==> src/rtl/wb_commit_pkg.sv <==
`default_nettype none
// ============================================================================
// Module   : wb_commit_pkg
// Brief    : Shared widths, load funct3 codes and source-select encoding for
//            the writeback/commit stage.
// Revision : 1.0
// ============================================================================
package wb_commit_pkg;

    localparam int unsigned c_XLEN       = 32;
    localparam int unsigned c_REG_NUM    = 32;
    localparam int unsigned c_REG_ADDR_W = 5;

    localparam logic [2:0] c_F3_LB  = 3'b000;
    localparam logic [2:0] c_F3_LH  = 3'b001;
    localparam logic [2:0] c_F3_LW  = 3'b010;
    localparam logic [2:0] c_F3_LBU = 3'b100;
    localparam logic [2:0] c_F3_LHU = 3'b101;

    typedef enum logic [1:0] {
        SRC_NONE = 2'd0,
        SRC_EX   = 2'd1,
        SRC_LSU  = 2'd2
    } wb_src_e;

endpackage : wb_commit_pkg
`default_nettype wire

==> src/rtl/wb_commit_load_ext.sv <==
`default_nettype none
// ============================================================================
// Module   : wb_commit_load_ext
// Brief    : Selects the addressed byte/half of an aligned memory word and
//            sign- or zero-extends it according to the load funct3.
// Revision : 1.0
// ============================================================================
module wb_commit_load_ext
    import wb_commit_pkg::*;
#(
    parameter int unsigned XLEN = c_XLEN
) (
    input  logic [2:0]      i_funct3,
    input  logic [1:0]      i_byte_off,
    input  logic [XLEN-1:0] i_rdata,
    output logic [XLEN-1:0] o_data
);

    logic [7:0]  w_byte;
    logic [15:0] w_half;

    always_comb begin
        case (i_byte_off)
            2'd0:    w_byte = i_rdata[7:0];
            2'd1:    w_byte = i_rdata[15:8];
            2'd2:    w_byte = i_rdata[23:16];
            default: w_byte = i_rdata[31:24];
        endcase
        // Halves are naturally aligned, so only off[1] picks the half.
        w_half = i_byte_off[1] ? i_rdata[31:16] : i_rdata[15:0];
    end

    always_comb begin
        o_data = i_rdata;
        case (i_funct3)
            c_F3_LB:  o_data = {{(XLEN-8){w_byte[7]}}, w_byte};
            c_F3_LH:  o_data = {{(XLEN-16){w_half[15]}}, w_half};
            c_F3_LBU: o_data = {{(XLEN-8){1'b0}}, w_byte};
            c_F3_LHU: o_data = {{(XLEN-16){1'b0}}, w_half};
            default:  o_data = i_rdata;
        endcase
    end

endmodule : wb_commit_load_ext
`default_nettype wire

==> src/rtl/wb_commit.sv <==
`default_nettype none
// ============================================================================
// Module   : wb_commit
// Brief    : Writeback/commit stage: LSU-over-EX arbitration, registered
//            register-file write port and per-register busy scoreboard.
//            Optional same-cycle bypass enabled by macro WB_BYPASS_EN.
// Revision : 1.0
// ============================================================================
module wb_commit
    import wb_commit_pkg::*;
#(
    parameter int unsigned XLEN    = c_XLEN,
    parameter int unsigned REG_NUM = c_REG_NUM
) (
    input  logic                    clk_i,
    input  logic                    rst_i,
    input  logic                    ex_valid_i,
    output logic                    ex_ready_o,
    input  logic                    ex_rd_we_i,
    input  logic [c_REG_ADDR_W-1:0] ex_rd_addr_i,
    input  logic [XLEN-1:0]         ex_rd_data_i,
    input  logic                    lsu_valid_i,
    output logic                    lsu_ready_o,
    input  logic [c_REG_ADDR_W-1:0] lsu_rd_addr_i,
    input  logic [2:0]              lsu_funct3_i,
    input  logic [1:0]              lsu_byte_off_i,
    input  logic [XLEN-1:0]         lsu_rdata_i,
    input  logic                    issue_we_i,
    input  logic [c_REG_ADDR_W-1:0] issue_rd_i,
    output logic [REG_NUM-1:0]      busy_o,
    output logic                    rd_we_o,
    output logic [c_REG_ADDR_W-1:0] rd_addr_o,
    output logic [XLEN-1:0]         rd_data_o,
    output logic                    fwd_valid_o,
    output logic [c_REG_ADDR_W-1:0] fwd_addr_o,
    output logic [XLEN-1:0]         fwd_data_o
);

    logic                    r_lsu_ready;
    logic                    r_rd_we;
    logic [c_REG_ADDR_W-1:0] r_rd_addr;
    logic [XLEN-1:0]         r_rd_data;
    logic [REG_NUM-1:0]      r_busy;

    wb_src_e                 w_src;
    logic                    w_lsu_accept;
    logic                    w_ex_accept;
    logic                    w_accept;
    logic                    w_wb_we;
    logic [c_REG_ADDR_W-1:0] w_wb_addr;
    logic [XLEN-1:0]         w_wb_data;
    logic [XLEN-1:0]         w_load_data;
    logic [REG_NUM-1:0]      w_set;
    logic [REG_NUM-1:0]      w_clr;
    logic [REG_NUM-1:0]      w_busy_next;

    // ------------------------------------------------------------------
    // Arbitration: the LSU cannot be stalled, so it always wins.
    // ------------------------------------------------------------------
    assign ex_ready_o   = ~lsu_valid_i;
    assign lsu_ready_o  = r_lsu_ready;
    assign w_lsu_accept = lsu_valid_i & r_lsu_ready;
    assign w_ex_accept  = ex_valid_i & ex_ready_o;
    assign w_accept     = w_lsu_accept | w_ex_accept;

    always_comb begin
        w_src = SRC_NONE;
        if (w_lsu_accept) begin
            w_src = SRC_LSU;
        end else if (w_ex_accept) begin
            w_src = SRC_EX;
        end
    end

    wb_commit_load_ext #(
        .XLEN (XLEN)
    ) u_load_ext (
        .i_funct3   (lsu_funct3_i),
        .i_byte_off (lsu_byte_off_i),
        .i_rdata    (lsu_rdata_i),
        .o_data     (w_load_data)
    );

    // Writes to x0 still complete the handshake but never reach the file.
    always_comb begin
        w_wb_we   = 1'b0;
        w_wb_addr = r_rd_addr;
        w_wb_data = r_rd_data;
        case (w_src)
            SRC_LSU: begin
                w_wb_we   = (lsu_rd_addr_i != '0);
                w_wb_addr = lsu_rd_addr_i;
                w_wb_data = w_load_data;
            end
            SRC_EX: begin
                w_wb_we   = ex_rd_we_i && (ex_rd_addr_i != '0);
                w_wb_addr = ex_rd_addr_i;
                w_wb_data = ex_rd_data_i;
            end
            default: begin
                w_wb_we   = 1'b0;
            end
        endcase
    end

    // ------------------------------------------------------------------
    // Registered register-file write port
    // ------------------------------------------------------------------
    always_ff @(posedge clk_i or posedge rst_i) begin
        if (rst_i) begin
            r_lsu_ready <= 1'b0;
            r_rd_we     <= 1'b0;
            r_rd_addr   <= '0;
            r_rd_data   <= '0;
        end else begin
            r_lsu_ready <= 1'b1;
            r_rd_we     <= w_wb_we;
            if (w_accept) begin
                r_rd_addr <= w_wb_addr;
                r_rd_data <= w_wb_data;
            end
        end
    end

    assign rd_we_o   = r_rd_we;
    assign rd_addr_o = r_rd_addr;
    assign rd_data_o = r_rd_data;

    // ------------------------------------------------------------------
    // Busy scoreboard: a new issue beats a retiring write to the same reg.
    // ------------------------------------------------------------------
    always_comb begin
        w_set = '0;
        w_clr = '0;
        for (int i = 1; i < int'(REG_NUM); i++) begin
            w_set[i] = issue_we_i && (issue_rd_i == c_REG_ADDR_W'(i));
            w_clr[i] = r_rd_we && (r_rd_addr == c_REG_ADDR_W'(i));
        end
        w_busy_next    = (r_busy & ~w_clr) | w_set;
        w_busy_next[0] = 1'b0;
    end

    always_ff @(posedge clk_i or posedge rst_i) begin
        if (rst_i) begin
            r_busy <= '0;
        end else begin
            r_busy <= w_busy_next;
        end
    end

    assign busy_o = r_busy;

`ifndef SYNTHESIS
    // Decode must not re-issue to a register whose write is still pending,
    // unless that write is retiring in this very cycle.
    always_ff @(posedge clk_i) begin
        if (!rst_i && issue_we_i && (issue_rd_i != '0)) begin
            assert (!r_busy[issue_rd_i] || (r_rd_we && (r_rd_addr == issue_rd_i)));
        end
    end
`endif

    // ------------------------------------------------------------------
    // Optional bypass of the result being accepted this cycle
    // ------------------------------------------------------------------
`ifdef WB_BYPASS_EN
    assign fwd_valid_o = w_wb_we;
    assign fwd_addr_o  = w_wb_we ? w_wb_addr : '0;
    assign fwd_data_o  = w_wb_we ? w_wb_data : '0;
`else
    assign fwd_valid_o = 1'b0;
    assign fwd_addr_o  = '0;
    assign fwd_data_o  = '0;
`endif

endmodule : wb_commit
`default_nettype wire

==> config.mk <==
export PLATFORM = ihp-sg13g2
export DESIGN_NAME = wb_commit
export DESIGN_NICKNAME = d
export VERILOG_FILES = /design/src/rtl/wb_commit_pkg.sv /design/src/rtl/wb_commit_load_ext.sv /design/src/rtl/wb_commit.sv
export SDC_FILE = /design/constraint.sdc
export NUM_CORES = 1
export LEC_CHECK = 0
export BUFFER_PORTS_ARGS = -buffer_cell sg13g2_buf_2
export CORE_ASPECT_RATIO = 0.9
export CORE_UTILIZATION = 49
export CTS_CLUSTER_DIAMETER = 30
export DETAILED_ROUTE_END_ITERATION = 16
export GPL_TIMING_DRIVEN = 0
export PLACE_DENSITY = 0.82
export RECOVER_POWER = 25
export SYNTH_ARGS = -nofsm -noshare
export SYNTH_HDL_FRONTEND = slang
export SYNTH_SLANG_ARGS = --single-unit
==> constraint.sdc <==
create_clock -name clk_i -period 2.15 [get_ports clk_i]
set_input_delay 0.215 -clock clk_i [delete_from_list [all_inputs] [get_ports clk_i]]
set_output_delay 0.215 -clock clk_i [all_outputs]
set_load 0.05 [all_outputs]
---- Word level (Yosys, flattened, before mapping) ----
Index checks and enable logic that the tools add are counted.
W data, S select, Z words.
cells by class
  eq/ne operators ......................... 69
  muxes and demuxes ....................... 8
  bitwise operators ....................... 7
  reductions and logical operators ........ 69
operators by type and width
  operator              number
  $eq A5 B5 Y1 const B  32
  $pmux W32 S4          1
  $eq A5 B4 Y1 const B  16
  $pmux W32 S2          1
  $logic_and A1 B1 Y1   63
  $eq A5 B3 Y1 const B  8
  $and A32 B32 Y32      1
  $not A32 Y32          1
  $or A32 B32 Y32       1
  $pmux W8 S3           1
  $eq A5 B2 Y1 const B  4
  $mux W16              1
  $eq A5 B1 Y1 const B  2
  $pmux W5 S2           1
  $reduce_bool A5 Y1    2
  $eq A3 B3 Y1 const B  2
  $eq A2 B1 Y1 const B  2
  $eq A2 B2 Y1 const B  2
  $eq A3 B1 Y1 const B  1
  $logic_not A3 Y1      1
  $and A1 B1 Y1         2
  $logic_not A2 Y1      1
  $mux W2               1
  $pmux W1 S2           1
  other kinds (5)       5
word-level totals
  flip-flop bits (word level) ............. 70
  input port bits ......................... 90
  output and inout bits ................... 110
  logic and storage cells ................. 158

---- Logic depth before layout (Yosys ltp) ----
Gate-level depths: netlist (run 1).
  depth after elaboration ................. 7
  mapped depth ............................ 8
  mapped depth without buffers ............ 5

---- Cells and area by module ----
From an unflattened synthesis (run 1), not the netlist that was laid out.
unflattened totals
  cells, all modules ...................... 490
  area total of the unflattened synthesis .. 7,957.2 um2
by module, submodules not included
  module              times used  cells each  area each (um2)  sequential area each (um2)
  wb_commit           1           355         6,635.3          3,429.2
  wb_commit_load_ext  1           135         1,321.9          0.0

---- Worst setup path before layout (run 1) ----
No wires, ideal clock.
  path type ............................... in2reg
  start ................................... in lsu_byte_off_i[1]
  end ..................................... reg r_rd_data[17], in the netlist rd_data_o[17]
  setup time .............................. 0.119 ns
  arrival time ............................ 0.948 ns
  required time ........................... 2.031 ns
  setup slack ............................. 1.083 ns
  stages .................................. 7
  buffers on the path ..................... 3
  cell sequence ........................... buf_16 > mux2_2 > a221oi_1 > buf_4 > buf_16 > a21oi_2 > a21o_1
on the way
  longest elaborated chain between the ends .. 4
  elaborated cells between the ends (all ways) .. 7
  those cells by class .................... eq/ne: 2; mux: 4; reduce/logical: 1
ends and longest elaborated chain
  item                                  RTL line                  RTL
  start: declaration                    wb_commit.sv:26           input logic [1:0] lsu_byte_off_i,
  $eq A2 B2 Y1 (tied with other cells)  wb_commit_load_ext.sv:23  case (i_byte_off)
  $pmux W8 S3                           wb_commit_load_ext.sv:23
  $pmux W32 S4 (*)                      wb_commit_load_ext.sv:35  case (i_funct3)
  $pmux W32 S2 (*)                      wb_commit.sv:89           case (w_src)
  end signal: assignment                wb_commit.sv:120          r_rd_data <= w_wb_data;
  end: declaration                      wb_commit.sv:42           logic [XLEN-1:0] r_rd_data;
Every way passes the cells marked *; elsewhere a longest branch is shown, timed or not.
A chain may end at the register's enable or synchronous reset.

---- Worst setup path in the final report (run 1) ----
  start ................................... in ex_valid_i
  end ..................................... reg r_rd_addr[3], in the netlist rd_addr_o[3]
on the way
  longest elaborated chain between the ends .. 6
  elaborated cells between the ends (all ways) .. 9
  those cells by class .................... eq/ne: 2; mux: 3; bitwise: 2; reduce/logical: 2
ends and longest elaborated chain
  item                                                 RTL line          RTL
  start: declaration                                   wb_commit.sv:17   input logic ex_valid_i,
  $and A1 B1 Y1 (*)                                    wb_commit.sv:63   assign w_ex_accept = ex_valid_i & ex_ready_o;
  $mux W1                                              wb_commit.sv:70   end else if (w_ex_accept) begin
  $mux W2                                              wb_commit.sv:68   if (w_lsu_accept) begin
  $eq A2 B1 Y1 / $eq A2 B2 Y1 (equally long branches)  wb_commit.sv:89
  $reduce_bool A2 Y1 (no line)                         -
  $reduce_and A2 Y1 (no line)                          -
  end signal: assignment                               wb_commit.sv:119  r_rd_addr <= w_wb_addr;
  end: declaration                                     wb_commit.sv:41   logic [c_REG_ADDR_W-1:0] r_rd_addr;
Marks and branches as above.

==> run metrics, run 1 <==
status complete, but fails checks; violated checks max-fanout violations; count of final max-slew check failures 0; DR vias 4473; number of global-route vias before repair 4478; reg2reg start lsu_ready_o; slew of the pin with the lowest slew margin 342 ps; share of the synthesized area in the top cell type 0.467; Area Growth Syn to Fin 32.9%; Sw Share 0.316; first-pass GRT wire length 32100 um; commonest non-fill, non-tap cell in the layout buf_2; hold_buf cts 0; Fin. Hold Viols 0; Setup violations, final 0; Root Driver buf_4; Syn Area/Cell 15.2 um2; routed length on Metal4 1180 um; crit path DAT 1510 ps; fin area 9760 um2; pwr dens 456 nW/um2; Clk pwr share 0.213; Crit. path cell count 10; post-synthesis mux area share 0.0101; TritonCTS clock tree done; worst-path fanout max 8; most used cell, CP buf_2; WL/cell 29.2 um; antenna diode count 0; Fill cells 742; Tapcells 0; Synth Instances 484; drt pass-1 iters 4; slew margin rel. 0.864; crit path time final 1310 ps; internal power 3040 uW; Sum Neg Setup Slack 0 ps; Post-Syn Area 7340 um2; CP Buf/Inv Count 7; Tcrit/Tclk final 0.611; critical path type in -> reg; simple-gate area share of the yosys netlist 0.176; R2R setup slack 970 ps; Logic pwr share 0.288; most frequent cells in the layout buf_2 (170), buf_1 (93), o21ai_1 (80); Clock Path Buffers 2; HP Class in -> reg; H-tree levels 4; FP Rows 30; XOR/XNOR share of the synthesized area 0; share of the yosys chip area belonging to registers 0.467; compound-cell area share of the yosys netlist 0.252; pin count of the biggest net entering global routing 17; DRT Wirelength 21700 um; Metal2 Routed Length 10300 um; Post-DP Area 9310 um2; layout cell share with drive strength beyond 1 0.275; Post-CTS Setup Inserts 0; startpoint types primary input; Max-cap violations 0; Flop pwr share 0.499; DR iter-0 viols 426; CP Cell Sequence buf_2 > nor2b_2 > buf_2 > buf_1 > buf_2 > buf_1 > buf_2 > buf_1 > nand2_1 > o21ai_1; GRT Total Usage 0.118; Post-CTS Resized 0; largest family of logic cells by synthesized area compound AO/OA/AOI/OAI gates; Initial Utilization 0.503; die height 151 um; Skew-Pair Late Insertion Delay 330 ps; worst setup path end rd_addr_o[3]; DRC Markers 0; antenna violations before repair 0; Overflow after GRT 0; PortBufs 158; GPL Wtd Cong 0.604; register bit total from synthesis 70; Setup crit start ex_valid_i; crit-path leading delay family buffers and inverters; number of top-level pins 200; max-fanout violation count 1; Worst VDD drop 6770 uV; Worst path slowest cell buf_1; total die area 24800 um2; Vias/cell 6.02; Area contributors post-synth dfrbpq_1 (47%), o21ai_1 (9.9%), nand2_1 (6.2%); synth warn 1; Horiz. Die Dim 164 um; core region area 14600 um2; net switching power 1400 uW; Metal3 WL 10300 um; antenna viol nets, final 0; Synth area leader dfrbpq_1; maximum clock rate 761 MHz; Sink Count 70; CP Data Required Time 2340 ps; number of distinct library cells after synthesis 29; Reg2Reg Capture Point rd_addr_o[3]; DP HPWL 18200 um; LEAKAGE 0.368 uW; final layout net count 825; RSZ-0062 raised after global routing false; Setup Skew 3.20 ps; ys flop type dfrbpq_1; Clk pin slew, worst setup/hold paths 30 ps; CTS Buf Count 17; crit end category flip-flop; CP max stage delay 190 ps; reg2reg path depth 7
-- worst min path at each step --
stage	from	to	cells past startpoint
after floorplan	ex_rd_addr_i[0]	rd_addr_o[0]	2
after CTS	ex_rd_addr_i[2]	rd_addr_o[2]	3
after global routing	ex_rd_addr_i[0]	rd_addr_o[0]	3
after detailed placement	rd_data_o[15]	rd_data_o[15]	2
final	ex_rd_addr_i[2]	rd_addr_o[2]	3
after global placement	rd_data_o[15]	rd_data_o[15]	2
-- flip-flops by register name (all words and copies together), names as in the netlist --
name / count
rd_data_o: 32
busy_o: 31
rd_addr_o: 5
lsu_ready_o: 1
rd_we_o: 1
-- area by class of cell --
cell class	count	area, um2	area share
inverter	7	39.9	0.00409
sequential	70	3430	0.351
buffer	73	642	0.0658
tie	40	290	0.0298
clock buffer	17	392	0.0402
timing repair buffer	194	1690	0.174
clock inverter	10	54.4	0.00558
multi-input combinational	332	3210	0.329
-- cell usage after synthesis (all sizes together), types with 4 or more instances --
cell,n
nand4,5
and2,19
a21oi,30
buf,73
a221oi,12
a22oi,29
o21ai,80
nand3,24
a21o,24
mux2,4
nor2b,12
or2,4
nand2,63
dfrbpq,70
nand2b,11
inv,7
nor2,6
-- cells by family after synthesis --
family / Yosys count
compound gates: 175
simple gates: 153
buf+inv: 80
flops: 70
other cells: 2
mux: 4
-- worst register-to-register path: stages, from the launching register on --
cell and delay (ps):
dfrbpq_1 200, and2_1 90, buf_1 90, buf_1 140
buf_1 240, and2_1 150, a21oi_1 40, o21ai_1 90
-- power groups by stage --
stage | logic [uW] | registers [uW] | clock network, uW
after CTS | 1280 | 2220 | 954
after global routing | 1350 | 2240 | 1010
after floorplan | 373 | 2690 | 0
after detailed placement | 1270 | 2230 | 0
after global placement | 1230 | 2230 | 0
final | 1280 | 2220 | 948
-- layer usage --
layer	GRT usage	vias up	part of all wire
Metal1	-	2197	-
Metal2	0.284	2079	0.47
Metal3	0.195	197	0.47
Metal4	0.00264	0	0.054
Metal5	0	-	0
-- metrics by stage --
stage	worst slack [ps]	utilization	hold WS (ps)	power [uW]	cells
after global placement	48.5	0.620	275	3460	680
after detailed placement	543	0.638	278	3500	716
after floorplan	506	-	311	3070	522
after CTS	877	0.669	41.7	4450	743
after global routing	767	0.669	40.5	4600	743
final	837	0.669	58.6	4450	743
(Power assumes the default switching activity.)
==> run 2, diff against run 1 <==
--- a/config.mk
+++ b/config.mk
@@ -7,11 +7,11 @@
 export LEC_CHECK = 0
 export BUFFER_PORTS_ARGS = -buffer_cell sg13g2_buf_2
 export CORE_ASPECT_RATIO = 0.9
-export CORE_UTILIZATION = 49
+export CORE_UTILIZATION = 45
 export CTS_CLUSTER_DIAMETER = 30
 export DETAILED_ROUTE_END_ITERATION = 16
 export GPL_TIMING_DRIVEN = 0
-export PLACE_DENSITY = 0.82
+export PLACE_DENSITY = 0.79
 export RECOVER_POWER = 25
 export SYNTH_ARGS = -nofsm -noshare
 export SYNTH_HDL_FRONTEND = slang
==> constraint.sdc (replaced) <==
create_clock -name clk_i -period 1.1 [get_ports clk_i]
set_input_delay 0.11 -clock clk_i [delete_from_list [all_inputs] [get_ports clk_i]]
set_output_delay 0.11 -clock clk_i [all_outputs]
set_load 0.05 [all_outputs]
==> run metrics, run 2 (same netlist as run 1, synthesis figures left out) <==
number of global-route vias before repair 4597; Metal2 Routed Length 10900 um; max-fanout violation count 1; Max-cap violations 0; Vias/cell 6.03; Post-CTS Setup Inserts 0; Clock Path Buffers 2; violated checks max-fanout violations; FP Rows 31; dpl cells 715; count of final max-slew check failures 0; slew of the pin with the lowest slew margin 295 ps; Flop pwr share 0.494; Worst Hold Launch ex_rd_data_i[4]; Tapcells 0; DRT Wirelength 22300 um; Root Driver buf_4; Post-DP Area 9300 um2; pwr dens 875 nW/um2; CTS Buf Count 17; hold path endpoint rd_data_o[4]; crit-path leading delay family buffers and inverters; Worst path slowest cell dfrbpq_1; CP max stage delay 190 ps; GPL Wtd Cong 0.548; reg2reg start lsu_ready_o; Clk pwr share 0.215; Setup Skew 7.57 ps; Skew-Pair Late Insertion Delay 340 ps; LEAKAGE 0.428 uW; RSZ-0062 raised after global routing true; Layout Utilization 0.638; fin area 10000 um2; layout cell share with drive strength beyond 1 0.284; Horiz. Die Dim 170 um; crit end category flip-flop; antenna diode count 0; Sink Count 70; net switching power 2770 uW; max FFs per register 32; status complete, but fails checks; drt pass-1 iters 4; Setup violations, final 0; Place WS -334 ps; WL/cell 29.5 um; first-pass GRT wire length 33000 um; final std cells w/o fill 756; DR iter-0 viols 256; Metal3 WL 10300 um; routed length on Metal4 1090 um; DR vias 4556; slew margin rel. 0.882; total die area 26500 um2; Logic pwr share 0.290; most frequent cells in the layout buf_2 (177), buf_1 (82), o21ai_1 (80); antenna viol nets, final 0; crit path DAT 1250 ps; HP Class in -> reg; internal power 5990 uW; H-tree levels 4; CP Cell Sequence and2_1 > buf_1 > buf_2 > buf_4 > a22oi_1 > a21oi_2 > a21o_1; Fin. Hold Viols 0; CP Data Required Time 1320 ps; reg2reg path depth 7; DP HPWL 18300 um; Clk pin slew, worst setup/hold paths 40 ps; die height 156 um; final layout net count 838; antenna violations before repair 0; worst-path fanout max 8; Worst VDD drop 17200 uV; GRT Total Usage 0.112; Cells on Worst Hold Path 3; pin count of the biggest net entering global routing 17; R2R setup slack 70 ps; DRC Markers 0; CP Buf/Inv Count 3; PortBufs 158; critical path type reg -> reg; final worst slack 70.3 ps; TritonCTS clock tree done; Tcrit/Tclk final 0.936; commonest non-fill, non-tap cell in the layout buf_2; number of top-level pins 200; Overflow after GRT 0; Area Growth Syn to Fin 36.5%; startpoint types flip-flop; crit path time final 1030 ps; core region area 15700 um2; maximum clock rate 971 MHz; Initial Utilization 0.468; Reg2Reg Capture Point rd_data_o[16]; Sw Share 0.317
-- run 2: per-stage QoR --
step,total power (uW),hold WS (ps),setup TNS [ps]
floorplan,5990,206,0
global placement,6760,274,-9170
detailed placement,6850,277,-5990
CTS,8770,2.33,0
global route,9100,4.22,-79.7
finish,8760,25.7,0
-- run 2: worst max path at each step --
stage	startpoint	to	slack [ps]	cells after the start
floorplan	lsu_ready_o	rd_addr_o[4]	70	6
global placement	rst_i	rd_data_o[30]	-150	2
detailed placement	lsu_byte_off_i[1]	rd_data_o[19]	-330	9
CTS	lsu_ready_o	rd_addr_o[2]	4	7
global route	lsu_ready_o	rd_data_o[4]	-30	7
finish	lsu_ready_o	rd_data_o[16]	70	7
-- run 2: power groups by stage --
stage / Sequential (uW) / Clock (uW) / Combinational [uW]
after floorplan: 5260 / 0 / 729
after global placement: 4350 / 0 / 2420
after detailed placement: 4360 / 0 / 2490
after CTS: 4330 / 1910 / 2530
after global routing: 4380 / 2030 / 2690
final: 4330 / 1890 / 2540
-- run 2: final cells by class --
type,instances,area (um2)
tie,40,290
clock inverter,10,54.4
fill,793,5680
buffer,73,648
timing repair buffer,207,1950
multi-input combinational,332,3220
clock buffer,17,392
sequential,70,3430
inverter,7,39.9
-- run 2: tightest hold or removal path: cells and delay by family --
kind / cells / cell delay [ps]
AOI/OAI and AO/OA: 2 / 150
buffers and inverters: 1 / 60
-- run 2: layer usage --
layer   track usage  share of wire  up-vias
Metal1            -              -     2227
Metal3        0.184           0.46      192
Metal5            0              0        -
Metal2        0.275           0.49     2137
Metal4      0.00139          0.049        0
-- run 2: repair_timing --
| action | 4_1_cts | 5_1_grt |
|---|---|---|
| hold buffers | 13 | 1 |
| endpoints found under the setup margin | 10 | 33 |
| gates resized for setup | 4 | 11 |
| hold endpoints to repair | 13 | 1 |
==> run 3, diff against run 2 <==
--- a/config.mk
+++ b/config.mk
@@ -6,12 +6,15 @@
 export NUM_CORES = 1
 export LEC_CHECK = 0
 export BUFFER_PORTS_ARGS = -buffer_cell sg13g2_buf_2
+export CAP_MARGIN = 20
+export CELL_PAD_IN_SITES_DETAIL_PLACEMENT = 0
+export CELL_PAD_IN_SITES_GLOBAL_PLACEMENT = 1
 export CORE_ASPECT_RATIO = 0.9
-export CORE_UTILIZATION = 45
+export CORE_UTILIZATION = 33
 export CTS_CLUSTER_DIAMETER = 30
 export DETAILED_ROUTE_END_ITERATION = 16
 export GPL_TIMING_DRIVEN = 0
-export PLACE_DENSITY = 0.79
+export PLACE_DENSITY_LB_ADDON = 0.1
 export RECOVER_POWER = 25
 export SYNTH_ARGS = -nofsm -noshare
 export SYNTH_HDL_FRONTEND = slang
==> run metrics, run 3 (same netlist as run 1, synthesis figures left out) <==
CTS Buf Count 17; maximum clock rate 975 MHz; critical path type reg -> reg; crit end category flip-flop; DP HPWL 19200 um; number of global-route vias before repair 4598; Skew-Pair Late Insertion Delay 300 ps; Worst Hold Launch lsu_rdata_i[0]; Clock Path Buffers 2; slew of the pin with the lowest slew margin 344 ps; layout cell share with drive strength beyond 1 0.285; Area Growth Syn to Fin 42.3%; Layout Utilization 0.477; core region area 21900 um2; Tcrit/Tclk final 0.932; count of final max-slew check failures 0; crit path time final 1030 ps; pin count of the biggest net entering global routing 17; WL/cell 31.0 um; Horiz. Die Dim 192 um; LEAKAGE 0.781 uW; CP Buf/Inv Count 2; antenna viol nets, final 0; Root Driver buf_8; total die area 33900 um2; Vias/cell 5.74; violated checks max-fanout violations; CP max stage delay 210 ps; reg2reg path depth 6; FP Rows 37; TritonCTS clock tree done; antenna diode count 0; DR vias 4370; R2R setup slack 70 ps; crit path DAT 1200 ps; DRC Markers 0; commonest non-fill, non-tap cell in the layout buf_2; area of the multi-input gates 3230 um2; Clk pin slew, worst setup/hold paths 30 ps; HP Class in -> reg; Reg2Reg Capture Point rd_addr_o[3]; antenna violations before repair 0; first-pass GRT wire length 34300 um; DRT Wirelength 23600 um; reg2reg start lsu_ready_o; die height 176 um; worst-path fanout max 8; PortBufs 158; Place WS -339 ps; crit-path leading delay family buffers and inverters; drt pass-1 iters 4; status complete, but fails checks; Fin. Hold Viols 0; CP Data Required Time 1270 ps; Initial Utilization 0.335; H-tree levels 4; GRT Total Usage 0.0925; max-fanout violation count 1; Setup violations, final 0; pwr dens 959 nW/um2; Cells on Worst Hold Path 3; Max-cap violations 0; RSZ-0062 raised after global routing false; Metal2 Routed Length 11800 um; DR iter-0 viols 177; hold path endpoint rd_data_o[0]; CP Cell Sequence and2_2 > buf_1 > buf_2 > and2_1 > a21oi_1 > o21ai_1; GPL Wtd Cong 0.526; Sink Count 70; final worst slack 74.4 ps; routed length on Metal4 634 um; register area 3430 um2; Fill cells 1343; number of top-level pins 200; most frequent cells in the layout buf_2 (174), buf_1 (87), o21ai_1 (80); Tapcells 0; Setup Skew 16.1 ps; final layout net count 843; Worst VDD drop 7050 uV; startpoint types flip-flop; Metal3 WL 11100 um; Worst path slowest cell dfrbpq_1; Overflow after GRT 0; slew margin rel. 0.863; max FFs per register 32
[run 3: cell count changes in the layout (fill, tap and decap cells not counted), sizes merged]
cell / change
buf: +4
dlygate4sd3: +1
[run 3: worst register-to-register path, stage by stage, from the launching register on]
cell,delay (ps)
dfrbpq_1,210
and2_2,160
buf_1,130
buf_2,160
and2_1,120
a21oi_1,40
o21ai_1,100
[run 3: how the worst max path moves through the flow]
stage | start | to | cells past startpoint
after floorplan | lsu_ready_o | rd_addr_o[4] | 6
after CTS | ex_valid_i | rd_data_o[9] | 9
after detailed placement | lsu_byte_off_i[1] | rd_data_o[18] | 9
after global placement | rst_i | rd_data_o[3] | 2
final | lsu_ready_o | rd_addr_o[3] | 6
after global routing | rd_addr_o[3] | busy_o[17] | 4
[run 3: power by group]
part           internal [uW]  switching [uW]  total, uW
Sequential              4120             224       4340
Clock                   2200             929       3130
Combinational            752            1790       2540
Total                   7070            2950      10000
[run 3: routing by layer]
layer,vias to the layer above,share of wire,track usage
Metal3,86,0.47,0.156
Metal2,2034,0.50,0.217
Metal4,0,0.027,0.00301
Metal5,-,0,0
Metal1,2250,-,-
[run 3: final cells by class]
type,count,share of cell area
plain buffers,72,0.0612
clock inverters,10,0.00521
multi-input cells,332,0.310
flip-flops and latches,70,0.328
clock buffers,17,0.0718
repair buffers,213,0.192
inverters,7,0.00382
tie cells,40,0.0278
[run 3: timing repair]
| action | CTS | global route |
|---|---|---|
| resized for setup | 10 | 8 |
| gates cloned | 0 | 0 |
| setup endpoints to repair | 25 | 32 |
| hold buffers | 8 | 7 |
| endpoints found under the hold margin | 8 | 7 |
| setup buffers | 0 | 5 |
| pin swaps | 0 | 1 |
[run 3: metrics by stage]
step | area, um2 | power [uW] | setup TNS [ps] | cells | hold WS, ps
after floorplan | 7620 | 5990 | 0 | 522 | 206
after global placement | 9050 | 6830 | -13930 | 680 | 271
after detailed placement | 9300 | 6880 | -9050 | 715 | 275
after CTS | 10300 | 10100 | 0 | 750 | 3.21
after global routing | 10400 | 10400 | 0 | 761 | 0.284
final | 10400 | 10000 | 0 | 761 | 33.0
